$ cat src/rtl/adc_result_collector_if.sv
// Bus between the ADC/consumer side and the result collector.
interface adc_result_collector_if #(
  parameter int MATRIX_BITS = 12,
  parameter int FIFO_DEPTH  = 4
);
  logic                           conv_finished;
  logic [MATRIX_BITS-1:0]         result;
  logic                           enable_capture;
  logic [1:0]                     dec_control;
  logic [MATRIX_BITS+2:0]         data_out;
  logic                           data_valid;
  logic                           data_ready;
  logic [$clog2(FIFO_DEPTH):0]    fifo_level;
  logic                           overflow;
  logic                           clear_overflow;

  // ADC + consumer side
  modport master (
    output conv_finished, result, enable_capture, dec_control, data_ready, clear_overflow,
    input  data_out, data_valid, fifo_level, overflow
  );

  // Collector side
  modport slave (
    input  conv_finished, result, enable_capture, dec_control, data_ready, clear_overflow,
    output data_out, data_valid, fifo_level, overflow
  );
endinterface

$ cat src/rtl/adc_result_collector.sv
// ADC result collector: edge-detects end-of-conversion, sums 1/2/4/8 results
// per output word and queues the sums in a small FIFO with sticky overflow.
module adc_result_collector #(
  parameter int MATRIX_BITS = 12,
  parameter int FIFO_DEPTH  = 4
) (
  input  logic                  clk,
  input  logic                  rst,
  adc_result_collector_if.slave bus
);
  localparam int W  = MATRIX_BITS + 3;
  localparam int AW = $clog2(FIFO_DEPTH);
  localparam logic [AW:0] LVL_FULL = (AW+1)'(FIFO_DEPTH);

  logic           r_conv_d;
  logic [W-1:0]   r_acc;
  logic [2:0]     r_cnt;
  logic [3:0]     r_n;
  logic [W-1:0]   r_mem [FIFO_DEPTH];
  logic [AW-1:0]  r_wr, r_rd;
  logic [AW:0]    r_level;
  logic           r_ovf;

  logic           w_cap, w_take, w_push, w_pop, w_full, w_accept, w_drop;
  logic [3:0]     w_n_sel, w_n_cur, w_cnt_nxt;
  logic [W-1:0]   w_sum;

  // Capture detection, block-size selection and FIFO push/pop decisions
  always_comb begin
    w_cap  = bus.conv_finished & ~r_conv_d;
    w_take = w_cap & bus.enable_capture;
    case (bus.dec_control)
      2'b00:   w_n_sel = 4'd1;
      2'b01:   w_n_sel = 4'd2;
      2'b10:   w_n_sel = 4'd4;
      default: w_n_sel = 4'd8;
    endcase
    // the first capture of a block uses the live select, later ones the latched N
    w_n_cur   = (r_cnt == 3'd0) ? w_n_sel : r_n;
    w_cnt_nxt = {1'b0, r_cnt} + 4'd1;
    w_sum     = r_acc + {3'b000, bus.result};
    w_push    = w_take & (w_cnt_nxt == w_n_cur);
    w_full    = (r_level == LVL_FULL);
    w_pop     = (r_level != '0) & bus.data_ready;
    w_accept  = w_push & (~w_full | w_pop);
    w_drop    = w_push & w_full & ~w_pop;
  end

  // Accumulator, block counter and latched decimation factor
  always_ff @(posedge clk) begin
    if (rst) begin
      r_conv_d <= 1'b1;   // idle-high ADC flag across reset must not look like an edge
      r_acc    <= '0;
      r_cnt    <= '0;
      r_n      <= 4'd1;
    end else begin
      r_conv_d <= bus.conv_finished;
      if (!bus.enable_capture) begin
        r_acc <= '0;
        r_cnt <= '0;
      end else if (w_take) begin
        if (r_cnt == 3'd0) r_n <= w_n_sel;
        if (w_push) begin
          r_acc <= '0;
          r_cnt <= '0;
        end else begin
          r_acc <= w_sum;
          r_cnt <= w_cnt_nxt[2:0];
        end
      end
    end
  end

  // FIFO pointers, level and sticky overflow
  always_ff @(posedge clk) begin
    if (rst) begin
      r_wr    <= '0;
      r_rd    <= '0;
      r_level <= '0;
      r_ovf   <= 1'b0;
    end else begin
      if (w_accept) r_wr <= r_wr + AW'(1);
      if (w_pop)    r_rd <= r_rd + AW'(1);
      case ({w_accept, w_pop})
        2'b10:   r_level <= r_level + (AW+1)'(1);
        2'b01:   r_level <= r_level - (AW+1)'(1);
        default: r_level <= r_level;
      endcase
      // a new drop wins over a simultaneous clear
      if (w_drop)                   r_ovf <= 1'b1;
      else if (bus.clear_overflow)  r_ovf <= 1'b0;
    end
  end

  // FIFO storage, no reset needed: level gates visibility
  always_ff @(posedge clk) begin
    if (w_accept) r_mem[r_wr] <= w_sum;
  end

  assign bus.data_valid = (r_level != '0);
  assign bus.data_out   = (r_level != '0) ? r_mem[r_rd] : '0;
  assign bus.fifo_level = r_level;
  assign bus.overflow   = r_ovf;
endmodule

$ cat src/flat_wrapper.sv
// flat-port wrapper written by rule: the top's interface ports become plain ports
module adc_result_collector_flat 
#(
  parameter int MATRIX_BITS = 12,
  parameter int FIFO_DEPTH  = 4
)
  (clk, rst, bus_conv_finished, bus_result, bus_enable_capture, bus_dec_control, bus_data_ready, bus_clear_overflow, bus_data_out, bus_data_valid, bus_fifo_level, bus_overflow);
  adc_result_collector_if #(.MATRIX_BITS(MATRIX_BITS), .FIFO_DEPTH(FIFO_DEPTH)) bus_i ();
  input  logic clk;
  input  logic rst;
  input wire logic [$bits(bus_i.conv_finished)-1:0] bus_conv_finished;
  input wire logic [$bits(bus_i.result)-1:0] bus_result;
  input wire logic [$bits(bus_i.enable_capture)-1:0] bus_enable_capture;
  input wire logic [$bits(bus_i.dec_control)-1:0] bus_dec_control;
  input wire logic [$bits(bus_i.data_ready)-1:0] bus_data_ready;
  input wire logic [$bits(bus_i.clear_overflow)-1:0] bus_clear_overflow;
  output wire logic [$bits(bus_i.data_out)-1:0] bus_data_out;
  output wire logic [$bits(bus_i.data_valid)-1:0] bus_data_valid;
  output wire logic [$bits(bus_i.fifo_level)-1:0] bus_fifo_level;
  output wire logic [$bits(bus_i.overflow)-1:0] bus_overflow;
  assign bus_i.conv_finished = bus_conv_finished;
  assign bus_i.result = bus_result;
  assign bus_i.enable_capture = bus_enable_capture;
  assign bus_i.dec_control = bus_dec_control;
  assign bus_i.data_ready = bus_data_ready;
  assign bus_i.clear_overflow = bus_clear_overflow;
  assign bus_data_out = bus_i.data_out;
  assign bus_data_valid = bus_i.data_valid;
  assign bus_fifo_level = bus_i.fifo_level;
  assign bus_overflow = bus_i.overflow;
  adc_result_collector #(.MATRIX_BITS(MATRIX_BITS), .FIFO_DEPTH(FIFO_DEPTH)) u_core (.clk(clk), .rst(rst), .bus(bus_i));
endmodule
$ cat config.mk
export PLATFORM = asap7
export DESIGN_NAME = adc_result_collector_flat
export DESIGN_NICKNAME = d
export VERILOG_FILES = /design/src/rtl/adc_result_collector_if.sv /design/src/rtl/adc_result_collector.sv /design/src/flat_wrapper.sv
export SDC_FILE = /design/constraint.sdc
export NUM_CORES = 1
export LEC_CHECK = 0
export ABC_AREA = 1
export BUFFER_PORTS_ARGS = -buffer_cell BUFx2_ASAP7_75t_R
export CAP_MARGIN = 10
export CORE_UTILIZATION = 35
export CORNER = TC
export DETAILED_ROUTE_END_ITERATION = 8
export GPL_TIMING_DRIVEN = 1
export SLEW_MARGIN = 20
export SYNTH_ARGS = -nofsm -noshare
export SYNTH_HDL_FRONTEND = slang
export SYNTH_SLANG_ARGS = --single-unit
export TNS_END_PERCENT = 20
$ cat constraint.sdc
# times in ps, capacitances in fF
create_clock -name clk -period 760 [get_ports clk]
set_input_delay 114 -clock clk [delete_from_list [all_inputs] [get_ports clk]]
set_output_delay 114 -clock clk [all_outputs]
set_load 2 [all_outputs]
# After elaboration in Yosys (flattened, before gate mapping)
# Memories as Yosys holds them, arrays and structs flattened. A register that Yosys moved wholly into a read port is not among the register bits.
# Index checks and enable logic that the tools add are counted.
[classes]
n_addsub = 6
n_eq_ne = 6
n_mux = 12
bitwise_logic = 12
reduce_logical = 7
[op_table]
columns = ["cell", "n"]
rows = [
  ["2-to-1 mux 15 bit", 2],
  ["adder 15 x 12 -> 15 bit", 1],
  ["case mux 4 bit (3 select lines)", 1],
  ["bitwise AND 1 bit", 7],
  ["case mux 3 bit (2 select lines)", 1],
  ["adder 2 x 1 -> 2 bit, second input constant", 2],
  ["adder 3 x 1 -> 4 bit, second input constant", 1],
  ["equality test 2 x 1 -> 1 bit, second input constant", 2],
  ["equality test 2 bit, second input constant", 2],
  ["equality test 4 bit", 1],
  ["2-to-1 mux 1 bit", 4],
  ["2-to-1 mux 2 bit", 2],
  ["2-to-1 mux 4 bit", 1],
  ["NOT 1 bit", 4],
  ["nonzero test 2 bit", 2],
  ["adder 3 x 1 -> 3 bit, second input constant", 1],
  ["equality test 3 bit, second input constant", 1],
  ["zero test 3 bit", 1],
  ["2-to-1 mux 3 bit", 1],
  ["nonzero test 3 bit", 1],
  ["subtractor 3 x 1 -> 3 bit, second input constant", 1],
  ["zero test 2 bit", 1],
  ["AND reduction 2 bit", 1],
  ["OR reduction 2 bit", 1],
  ["bitwise OR 1 bit", 1],
]
[totals]
regBits = 31
mem_bits_rw = 60
output_inout_bits = 20
wordCells = 52
mem_count = 1
[memory_table]
columns = ["name", "words", "width", "read_ports", "rd_clocked_by_memory_dff", "write_ports", "line_no", "source"]
rows = [
  ["u_core.r_mem", 4, 15, 1, 1, 1, "adc_result_collector.sv:19", "logic [W-1:0] r_mem [FIFO_DEPTH];"],
]

# Logic depth before layout (Yosys ltp)
# Gate-level depths: netlist (run 1).
[logic_depth]
depth_word = 8
ltp_mapped = 14

# Worst setup path after synthesis (run 1)
# No wires, ideal clock.
[synth_path]
path_type = "input-to-reg"
startpoint = "in bus_conv_finished"
endpoint = "mem u_core.r_mem[1][14] in the netlist's numbering"
t_arrival_ps = 352.7
slack_ps = 386.1
cell_stages = 12
n_path_buf = 2
cell_sequence = "AND3x1 INVx2 AOI21x1 NAND2x1 NOR2x2 NAND2x2 NOR2x2 AND3x1 BUFx6f BUFx12f NAND2x2 OAI21x1"
[synth_between]
elab_chain_len = 6
[synth_lines]
columns = ["element", "line_no", "source"]
rows = [
  ["from (decl)", "flat_wrapper.sv:11", "input wire logic [$bits(bus_i.conv_finished)-1:0] bus_conv_finished;"],
  ["bitwise AND 1 bit", "adc_result_collector.sv:30", "w_cap = bus.conv_finished & ~r_conv_d;"],
  ["bitwise AND 1 bit", "adc_result_collector.sv:31", "w_take = w_cap & bus.enable_capture;"],
  ["bitwise AND 1 bit", "adc_result_collector.sv:42", "w_push = w_take & (w_cnt_nxt == w_n_cur);"],
  ["bitwise AND 1 bit", "adc_result_collector.sv:45", "w_accept = w_push & (~w_full | w_pop);"],
  ["2-to-1 mux 1 bit", "adc_result_collector.sv:97", "if (w_accept) r_mem[r_wr] <= w_sum;"],
  ["2-to-1 mux 1 bit (not written as such)", "adc_result_collector.sv:97", ""],
  ["to (decl)", "adc_result_collector.sv:19", ""],
]
# Every way passes these cells.

==> impl_metrics.py, run 1 <==
metrics = {
    "outcome": {
        "status": "finished clean",
    },
    "global_route": {
        "grt_pass1_wl_um": 2370,
        "track_usage": 0.0614,
        "first_global_vias": 4906,
        "grt_max_degree": 32,
        "grt_overflow": 0,
    },
    "logic_synthesis": {
        "syn_nets": 677,
        "ys.flop_type": "DFFHQNx1",
        "ys_seq_area_frac": 0.339,
        "syn_inst": 656,
        "ys_warn_count": 1,
        "syn_area_um2": 79.9,
        "yosys_register_bits": 93,
        "synth-async-reset-ratio": 0,
        "synth.distinct_cells": 31,
        "synth.avg_cell_area_um2": 0.122,
    },
    "cells_and_area": {
        "final_cell_mix": "AO21x1, DFFHQNx1, INVx1",
        "syn_to_final_growth_pct": 6.93,
        "final_util": 0.382,
        "antenna_cells": 0,
        "final_common_cell": "AO21x1",
        "drive_above_1_share": 0.214,
        "layout.nets": 703,
        "nFillCells": 1130,
    },
    "placement": {
        "finalWeightedCongestion": 0.547,
        "portBuffers": 39,
        "dpl.hpwl_um": 1110,
        "dpl_worst_slack_ps": 213,
    },
    "cts": {
        "cts_setup_buffers": 0,
        "clkTransAtPathRegs_ps": 31,
        "cts.root.buffer_cell": "BUFx4",
        "cts_tree": "done",
        "cts_inserted_buffers": 9,
        "cts_sinks": 93,
        "cts_resized": 0,
        "clk_latency_ps": 68,
        "clockBufferDepth": 2,
        "hold_buffers": 0,
        "htreeDepth": 3,
    },
    "sta": {
        "rsz0062_at_grt": "false",
        "setup-tns-final_ps": 0,
        "finalCriticalPeriod_ps": 498,
        "fmax_mhz": 2010,
        "slew_viol_final": 0,
        "tightest_slew_ps": 233,
        "setup_violations": 0,
        "finalHoldViolCount": 0,
        "max_slew_margin": 0.271,
        "period_share": 0.655,
        "fin_hold_ws_ps": 51.4,
        "skew_ps": 4.93,
        "setup_ws_ps": 262,
    },
    "floorplan": {
        "coreArea_um2": 224,
        "die_height_um": 17.1,
        "io_pins": 40,
        "dieArea_um2": 293,
        "rows": 55,
        "initial_core_util": 0.357,
        "die_w_um": 17.1,
    },
    "critical_path": {
        "cp.arrival_ps": 384,
        "start_kind": "register",
        "cp_max_fo": 31,
        "crit_type": "register to primary output",
        "cp.required_ps": 646,
        "worstSetupEndpointType": "primary output",
    },
    "detailed_routing": {
        "vias": 5215,
        "ant_nets": 0,
        "initialDrtViolationCount": 97,
        "wl_per_cell_um": 1.82,
        "vias_per_cell": 6.54,
        "drc": 0,
        "wl_um": 1450,
        "dr.pass1.iters": 3,
    },
    "worst_hold_path": {
        "hold_class": "register to register",
    },
    "power_and_ir_drop": {
        "pwr_density_cell_nw_per_um2": 4900,
        "p_leak_nw": 77.8,
        "power.ir.vdd_worst_mv": 1.68,
    },
    "job": {
        "cap_violations": 0,
    },
}
==> through the flow <==
step           cells  cell area (um2)  power [W]
4_1_cts          795             85.1   0.000423
3_3_place_gp     779             83.1   0.000328
2_1_floorplan    656             79.9   0.000290
3_5_place_dp     779             83.1   0.000329
5_1_grt          797             85.4   0.000434
6_report         797             85.4   0.000419
==> cell families after synthesis <==
kind of cell / after synthesis / synth area share
fa+ha+maj: 1 / 0.00255
simple gates: 207 / 0.247
xor+xnor: 23 / 0.0465
compound gates: 226 / 0.283
flops: 93 / 0.339
buf+inv: 106 / 0.0814
==> critical path, cell delays in order (launching register included) <==
cell and delay (ps):
DFFHQNx1 54, BUFx3 46, INVx1 63, BUFx3 51, AO21x1 28, AO21x1 24
AOI21x1 13, BUFx2 30
==> state kept, by name (all words and copies together) (netlist names), named ones only <==
signal,flops
u_core.r_mem,60
u_core.r_acc,15
u_core.r_n,4
u_core.bus.fifo_level,3
u_core.r_cnt,3
u_core.r_rd,2
u_core.r_wr,2
u_core.bus.overflow,1
u_core.r_conv_d,1
==> layout make-up <==
cell class / count / area [um2] / area share
clock inverters: 5 / 0.583 / 0.00683
repair buffers: 43 / 3.31 / 0.0387
flip-flops and latches: 93 / 27.1 / 0.317
inverters: 78 / 3.47 / 0.0406
well taps: 110 / 3.21 / 0.0375
clock buffers: 11 / 1.47 / 0.0172
multi-input cells: 457 / 46.3 / 0.542
==> synthesized netlist by cell type, types with 2 or more instances <==
cell type / n / share of area
BUFx3: 4 / 0.0044
XOR2x1: 2 / 0.0044
AND2x4: 2 / 0.0036
NAND2x1: 69 / 0.076
AND2x2: 20 / 0.022
OR3x1: 5 / 0.0055
AND3x1: 14 / 0.015
AO21x2: 9 / 0.011
OA21x2: 10 / 0.013
BUFx6f: 5 / 0.0091
XNOR2x2: 9 / 0.018
NOR2x2: 6 / 0.011
INVx2: 4 / 0.0029
XOR2x2: 12 / 0.024
AOI22x1: 2 / 0.0036
OAI21x1: 32 / 0.047
INVx1: 74 / 0.041
OR2x2: 6 / 0.0066
BUFx12f: 3 / 0.0099
DFFHQNx1: 93 / 0.34
AOI21x1: 52 / 0.076
NAND3x1: 6 / 0.012
AO21x1: 120 / 0.13
NAND2x2: 8 / 0.015
NOR2x1: 68 / 0.074
BUFx2: 16 / 0.015
==> power breakdown <==
group	leakage [nW]	switching, W	internal, W	total [W]
Clock	2.69	0.0000560	0.0000417	0.0000977
Sequential	20.1	0.00000780	0.000161	0.000169
Combinational	54.9	0.0000860	0.0000656	0.000152
Total	77.8	0.000150	0.000269	0.000419
==> layer usage <==
metal	global-route usage	vias up	routed length [um]
M7	0	-	0
M6	0	0	0
M5	0.0143	0	32
M4	0.0197	29	97
M3	0.114	172	674
M2	0.152	2845	649
M1	-	2169	-
==> path summary, 6_finish.rpt <==
kind,depth (start not counted),slack (ps),endpoint,start
worst min-delay path,1,51,u_core.r_mem[1][8]$_DFFE_PP_,u_core.r_mem[1][8]$_DFFE_PP_
worst min register to register,1,51,u_core.r_mem[1][8]$_DFFE_PP_,u_core.r_mem[1][8]$_DFFE_PP_
worst max-delay path,7,262,bus_data_out[7],register
worst max register to register,10,291,u_core.r_mem[1][6]$_DFFE_PP_,u_core.r_conv_d$_SDFF_PP1_
No activity file was read; power rests on OpenSTA's default activity.
==> run 2: changes to the inputs <==
ABC_AREA = 0   (was 1)
clock period = 490 ps   (was 760 ps; I/O delays follow)
==> run 2 against run 1 <==
  * Sequential power increased by 44%
  * Utilization increased by 0.16 points
  * Count of clock-buffer cells in the layout decreased by 2
  * Wire length decreased by 5.6%
==> impl_metrics.py, run 2 <==
metrics = {
    "floorplan": {
        "io_pins": 40,
        "initial_core_util": 0.355,
        "die_height_um": 16.7,
        "die_w_um": 16.7,
        "rows": 54,
        "dieArea_um2": 279,
        "coreArea_um2": 213,
    },
    "sta": {
        "max_slew_margin": 0.515,
        "fmax_mhz": 2280,
        "slew_viol_final": 0,
        "finalCriticalPeriod_ps": 439,
        "setup_violations": 0,
        "skew_ps": 5.75,
        "finalHoldViolCount": 0,
        "period_share": 0.896,
        "tightest_slew_ps": 155,
        "setup-tns-final_ps": 0,
        "rsz0062_at_grt": "false",
    },
    "detailed_routing": {
        "drc": 0,
        "wl_m3_um": 652,
        "dr_wl_m4_um": 81,
        "initialDrtViolationCount": 131,
        "wl_m2_um": 600,
        "vias": 5136,
        "wl_per_cell_um": 1.87,
        "dr.pass1.iters": 4,
        "ant_nets": 0,
        "wl_um": 1370,
        "vias_per_cell": 6.99,
    },
    "worst_hold_path": {
        "holdCritStartpoint": "rst",
        "hold_class": "primary input to register",
        "whs_path_depth": 2,
    },
    "cells_and_area": {
        "fin_area_um2": 81.8,
        "drive_above_1_share": 0.427,
        "final_cell_mix": "NAND2x1, DFFHQNx1, OA21x2",
        "reg.largest.list": "u_core.r_mem: 60 flops, u_core.r_acc: 15 flops, u_core.r_n: 4 flops",
        "largest-register": "u_core.r_mem",
        "antenna_cells": 0,
        "layout.nets": 643,
        "final_util": 0.383,
        "final_common_cell": "NAND2x1",
        "largest_register_ffs": 60,
        "syn_to_final_growth_pct": 8.07,
    },
    "cts": {
        "hold_buffers": 0,
        "clk_latency_ps": 68,
        "clockBufferDepth": 2,
        "cts_inserted_buffers": 9,
        "cts.root.buffer_cell": "BUFx4",
        "cts_tree": "done",
        "cts_resized": 0,
        "htreeDepth": 3,
        "cts_setup_buffers": 0,
        "clkTransAtPathRegs_ps": 32,
        "cts_sinks": 93,
    },
    "power_and_ir_drop": {
        "p_clk_frac": 0.282,
        "p_sw_w": 0.000144,
        "power.internal_w": 0.000337,
        "power.ir.vdd_worst_mv": 1.70,
        "p_sw_frac": 0.300,
        "p_comb_frac": 0.211,
        "p_leak_nw": 79.8,
        "pwr_density_cell_nw_per_um2": 5880,
        "sequentialPowerShare": 0.506,
    },
    "logic_synthesis": {
        "syn_area_um2": 75.7,
        "synth-async-reset-ratio": 0,
        "yosys-top-cells-count": "NAND2x1, DFFHQNx1, OA21x2, INVx1, OA211x2",
        "synth.avg_cell_area_um2": 0.127,
        "ys_warn_count": 1,
        "synth_top_area_frac": 0.358,
        "synth_area_leaders": "DFFHQNx1, NAND2x1, OA21x2",
        "synth.distinct_cells": 39,
        "syn_inst": 596,
        "ys.flop_type": "DFFHQNx1",
        "synth_area_leader_cell": "DFFHQNx1",
        "synth.most_common_cell": "NAND2x1",
        "ys_seq_area_frac": 0.358,
        "syn_nets": 617,
        "yosys_register_bits": 93,
    },
    "job": {
        "cap_violations": 0,
    },
    "critical_path": {
        "cp_max_fo": 31,
        "path_buf_inv": 2,
        "cp.arrival_ps": 495,
        "cp.required_ps": 546,
        "start_kind": "register",
        "crit_chain": "AND3x2 > INVx1 > AO21x1 > AO22x1 > OR5x2 > BUFx3 > NAND2x1 > OA21x2",
        "startpoint": "u_core.r_cnt[0]$_SDFFE_PP0P_",
        "crit_family": "simple AND/OR/NAND/NOR gates",
        "rr_endpoint": "u_core.r_mem[3][10]$_DFFE_PP_",
        "r2r-start": "u_core.r_cnt[0]$_SDFFE_PP0P_",
        "cp_slowest_cell": "DFFHQNx1",
        "r2r_cells": 8,
        "worst_path_largest_cell_delay_ps": 103,
        "crit_type": "register to register",
        "r2r_slack_ps": 51,
        "worstSetupEndpointType": "register",
    },
    "global_route": {
        "grt_max_degree": 32,
        "grt_pass1_wl_um": 2270,
        "grt_overflow": 0,
        "track_usage": 0.0615,
        "first_global_vias": 4750,
    },
    "placement": {
        "portBuffers": 39,
        "dpl.hpwl_um": 965,
        "finalWeightedCongestion": 0.529,
        "dpl-instance-area_um2": 79.7,
    },
    "outcome": {
        "status": "finished clean",
    },
}
-- run 2: how the worst max path moves through the flow --
stage | end | slack, ps | cells after the start
6_report | u_core.r_mem[3][10]$_DFFE_PP_ | 51 | 8
5_1_grt | u_core.r_mem[3][10]$_DFFE_PP_ | 42 | 8
4_1_cts | u_core.r_mem[3][3]$_DFFE_PP_ | 60 | 8
3_5_place_dp | u_core.r_mem[3][9]$_DFFE_PP_ | 62 | 8
3_3_place_gp | u_core.r_mem[3][9]$_DFFE_PP_ | 67 | 8
2_1_floorplan | u_core.r_mem[3][1]$_DFFE_PP_ | 131 | 9
-- run 2: cell type report --
type	count	area (um2)
multi-input cells	404	42.9
flip-flops and latches	93	27.1
fillers	1015	132
clock inverters	7	1.24
well taps	108	3.15
clock buffers	9	0.919
inverters	67	2.93
repair buffers	47	3.54
-- run 2: cells by family (layout without fill, tap and decap cells) --
logic type | after synthesis | count (layout) | share of synthesized area
AND/OR/NAND/NOR | 190 | 190 | 0.226
AO/OA/AOI/OAI | 182 | 182 | 0.274
buffers and inverters | 99 | 130 | 0.0751
flip-flops | 93 | 93 | 0.358
XOR/XNOR | 26 | 26 | 0.0553
adder cells (fa/ha/maj) | 6 | 6 | 0.0114
-- run 2: through the flow --
step | worst slack [ps] | total power [W] | instances | hold slack (ps)
floorplan | 131 | 0.000332 | 596 | 60.9
global placement | 67.2 | 0.000356 | 719 | 63.1
detailed placement | 61.9 | 0.000357 | 719 | 65.4
CTS | 59.8 | 0.000485 | 735 | 18.3
global route | 42.1 | 0.000497 | 735 | 17.0
finish | 50.8 | 0.000481 | 735 | 20.5
-- run 2: per-layer routing --
layer  vias to the layer above  track usage  part of all wire
M1                        2078            -                 -
M2                        2818        0.148              0.44
M3                         204        0.119              0.47
M4                          36       0.0121             0.059
M5                           0       0.0205             0.028
M6                           0            0                 0
M7                           -            0                 0
-- run 2: power groups by stage --
stage	Clock [W]	Sequential [W]	Combinational (W)
after floorplan	0	0.000253	0.0000786
after global placement	0	0.000254	0.000102
after detailed placement	0	0.000254	0.000103
after CTS	0.000138	0.000244	0.000103
after global routing	0.000145	0.000244	0.000107
final	0.000136	0.000244	0.000102
-- run 2: worst reg2reg max path: cells and delay by family (launching register included) --
| kind | cells | stage delay (ps) |
|---|---|---|
| buffers and inverters | 2 | 58 |
| AOI/OAI and AO/OA | 3 | 104 |
| and+or+nand+nor | 3 | 161 |
| DFF | 1 | 103 |
==> run 3: changes to the inputs <==
ABC_AREA = 1   (was 0)
==> run 3 against run 2 <==
  * Final area up 6.2%
  * Register-to-register slack better by 41 ps
  * Sequential share of layout area decreased by 2.0 points
  * Critical path depth decreased by 3
  * Utilization increased by 0.49 points
  * Combinational power grew 130%
  * Non-clock buffer count is 1 lower
  * Flip-flop and latch count unchanged
  * First-iteration DRC count is 53% lower
  * Global-route usage is 0.062 points higher
==> impl_metrics.py, run 3 (synthesized netlist as in run 1, its figures left out) <==
metrics = {
    "cells_and_area": {
        "largest_register_ffs": 60,
        "multi_input_area_um2": 46.3,
        "final_util": 0.388,
        "reg.largest.list": "u_core.r_mem: 60 flops, u_core.r_acc: 15 flops, u_core.r_n: 4 flops",
        "final_cell_mix": "AO21x1, DFFHQNx1, INVx1",
        "antenna_cells": 0,
        "drive_above_1_share": 0.217,
        "nFillCells": 1100,
        "final_common_cell": "AO21x1",
        "seq_area_um2": 27.1,
        "fin_area_um2": 86.9,
        "layout.nets": 706,
        "syn_to_final_growth_pct": 8.76,
        "largest-register": "u_core.r_mem",
        "layout.cells.non_filler": 800,
    },
    "power_and_ir_drop": {
        "power.ir.vdd_worst_mv": 2.91,
        "p_leak_nw": 79.1,
        "pwr_density_cell_nw_per_um2": 7930,
    },
    "critical_path": {
        "r2r-start": "u_core.r_cnt[0]$_SDFFE_PP0P_",
        "path_buf_inv": 2,
        "rr_endpoint": "u_core.r_mem[1][5]$_DFFE_PP_",
        "crit_chain": "INVx1 > AO21x1 > AO21x1 > AOI21x1 > BUFx2",
        "cp-endpoint": "bus_data_out[3]",
        "crit_cells": 5,
        "cp.required_ps": 417,
        "r2r_slack_ps": 92,
        "path_common_cell": "AO21x1",
        "crit_type": "register to primary output",
        "worst_path_largest_cell_delay_ps": 82,
        "cp_max_fo": 30,
        "cp.arrival_ps": 332,
        "crit_family": "buffers and inverters",
        "cp_slowest_cell": "INVx1",
        "worstSetupEndpointType": "primary output",
        "start_kind": "register",
        "r2r_cells": 11,
    },
    "sta": {
        "finalCriticalPeriod_ps": 406,
        "slew_viol_final": 0,
        "period_share": 0.828,
        "tightest_slew_ps": 217,
        "rsz0062_at_grt": "false",
        "skew_ps": 4.83,
        "finalHoldViolCount": 0,
        "max_slew_margin": 0.321,
        "setup_violations": 0,
        "setup-tns-final_ps": 0,
        "fmax_mhz": 2460,
        "setup_ws_ps": 84.3,
    },
    "floorplan": {
        "rows": 55,
        "coreArea_um2": 224,
        "die_w_um": 17.1,
        "die_height_um": 17.1,
        "dieArea_um2": 293,
        "initial_core_util": 0.357,
        "io_pins": 40,
    },
    "placement": {
        "dp_cells": 784,
        "finalWeightedCongestion": 0.557,
        "dpl_worst_slack_ps": 93.3,
        "dpl.hpwl_um": 1110,
        "dpl-instance-area_um2": 83.5,
        "portBuffers": 39,
    },
    "detailed_routing": {
        "dr.pass1.iters": 4,
        "vias": 5284,
        "wl_per_cell_um": 1.87,
        "wl_m2_um": 635,
        "vias_per_cell": 6.61,
        "drc": 0,
        "ant_nets": 0,
        "wl_um": 1500,
        "initialDrtViolationCount": 61,
        "wl_m3_um": 734,
        "dr_wl_m4_um": 99,
    },
    "global_route": {
        "first_global_vias": 4972,
        "grt_pass1_wl_um": 2390,
        "track_usage": 0.0621,
        "grt_overflow": 0,
        "grt_max_degree": 31,
    },
    "cts": {
        "clockBufferDepth": 2,
        "cts_tree": "done",
        "cts.root.buffer_cell": "BUFx4",
        "cts_sinks": 93,
        "cts_resized": 0,
        "cts_setup_buffers": 0,
        "htreeDepth": 3,
        "cts_inserted_buffers": 9,
        "hold_buffers": 0,
        "clk_latency_ps": 69,
        "clkTransAtPathRegs_ps": 32,
    },
    "job": {
        "cap_violations": 0,
    },
    "outcome": {
        "status": "finished clean",
    },
    "worst_hold_path": {
        "holdCritStartpoint": "rst",
        "hold_class": "primary input to register",
        "whs_path_depth": 2,
    },
}
==> run 3: cell count changes in the layout (fill, tap and decap cells not counted), moves of 9 or more <==
cell     before  now
OAI21x1       2   32
AND2x2       36   20
AO22x1       16    0
NAND2x1     101   69
AO32x1       12    0
OA21x2       80   10
OA211x2      38    1
AO21x2        0    9
NOR2x1        5   68
AOI21x1       2   52
AO21x1       18  120
==> run 3: how the worst min path moves through the flow <==
stage | endpoint | slack, ps
detailed placement | u_core.r_mem[1][2]$_DFFE_PP_ | 52
global route | u_core.bus.fifo_level[0]$_SDFFE_PP0P_ | 16
CTS | u_core.bus.fifo_level[0]$_SDFFE_PP0P_ | 18
global placement | u_core.r_mem[1][10]$_DFFE_PP_ | 51
floorplan | u_core.r_mem[1][0]$_DFFE_PP_ | 50
finish | u_core.bus.fifo_level[0]$_SDFFE_PP0P_ | 19
==> run 3: report_power, final <==
group	leakage [nW]	internal (W)	switching (W)	total [W]
registers	20.1	0.000250	0.0000112	0.000261
clock network	3.94	0.000101	0.0000922	0.000194
logic	55.0	0.0000984	0.000136	0.000234
total	79.1	0.000450	0.000239	0.000689
==> run 3: per-layer routing <==
layer	up-vias	share of wire	global-route usage
M7	-	0	0
M6	0	0	0
M5	0	0.018	0.0129
M4	30	0.066	0.0199
M3	180	0.49	0.126
M2	2898	0.42	0.143
M1	2176	-	-
==> run 3: stage by stage <==
stage / hold WS [ps] / total power, W
6_report: 19.2 / 0.000689
3_3_place_gp: 51.5 / 0.000506
3_5_place_dp: 52.3 / 0.000509
2_1_floorplan: 50.0 / 0.000449
4_1_cts: 17.8 / 0.000695
5_1_grt: 15.8 / 0.000713
==> run 3: final cells by class <==
cell class,instances,share of cell area
inverter,78,0.0399
multi-input combinational,457,0.533
sequential,93,0.312
clock inverter,4,0.0131
timing repair buffer,46,0.0398
tap,110,0.0369
clock buffer,12,0.0257
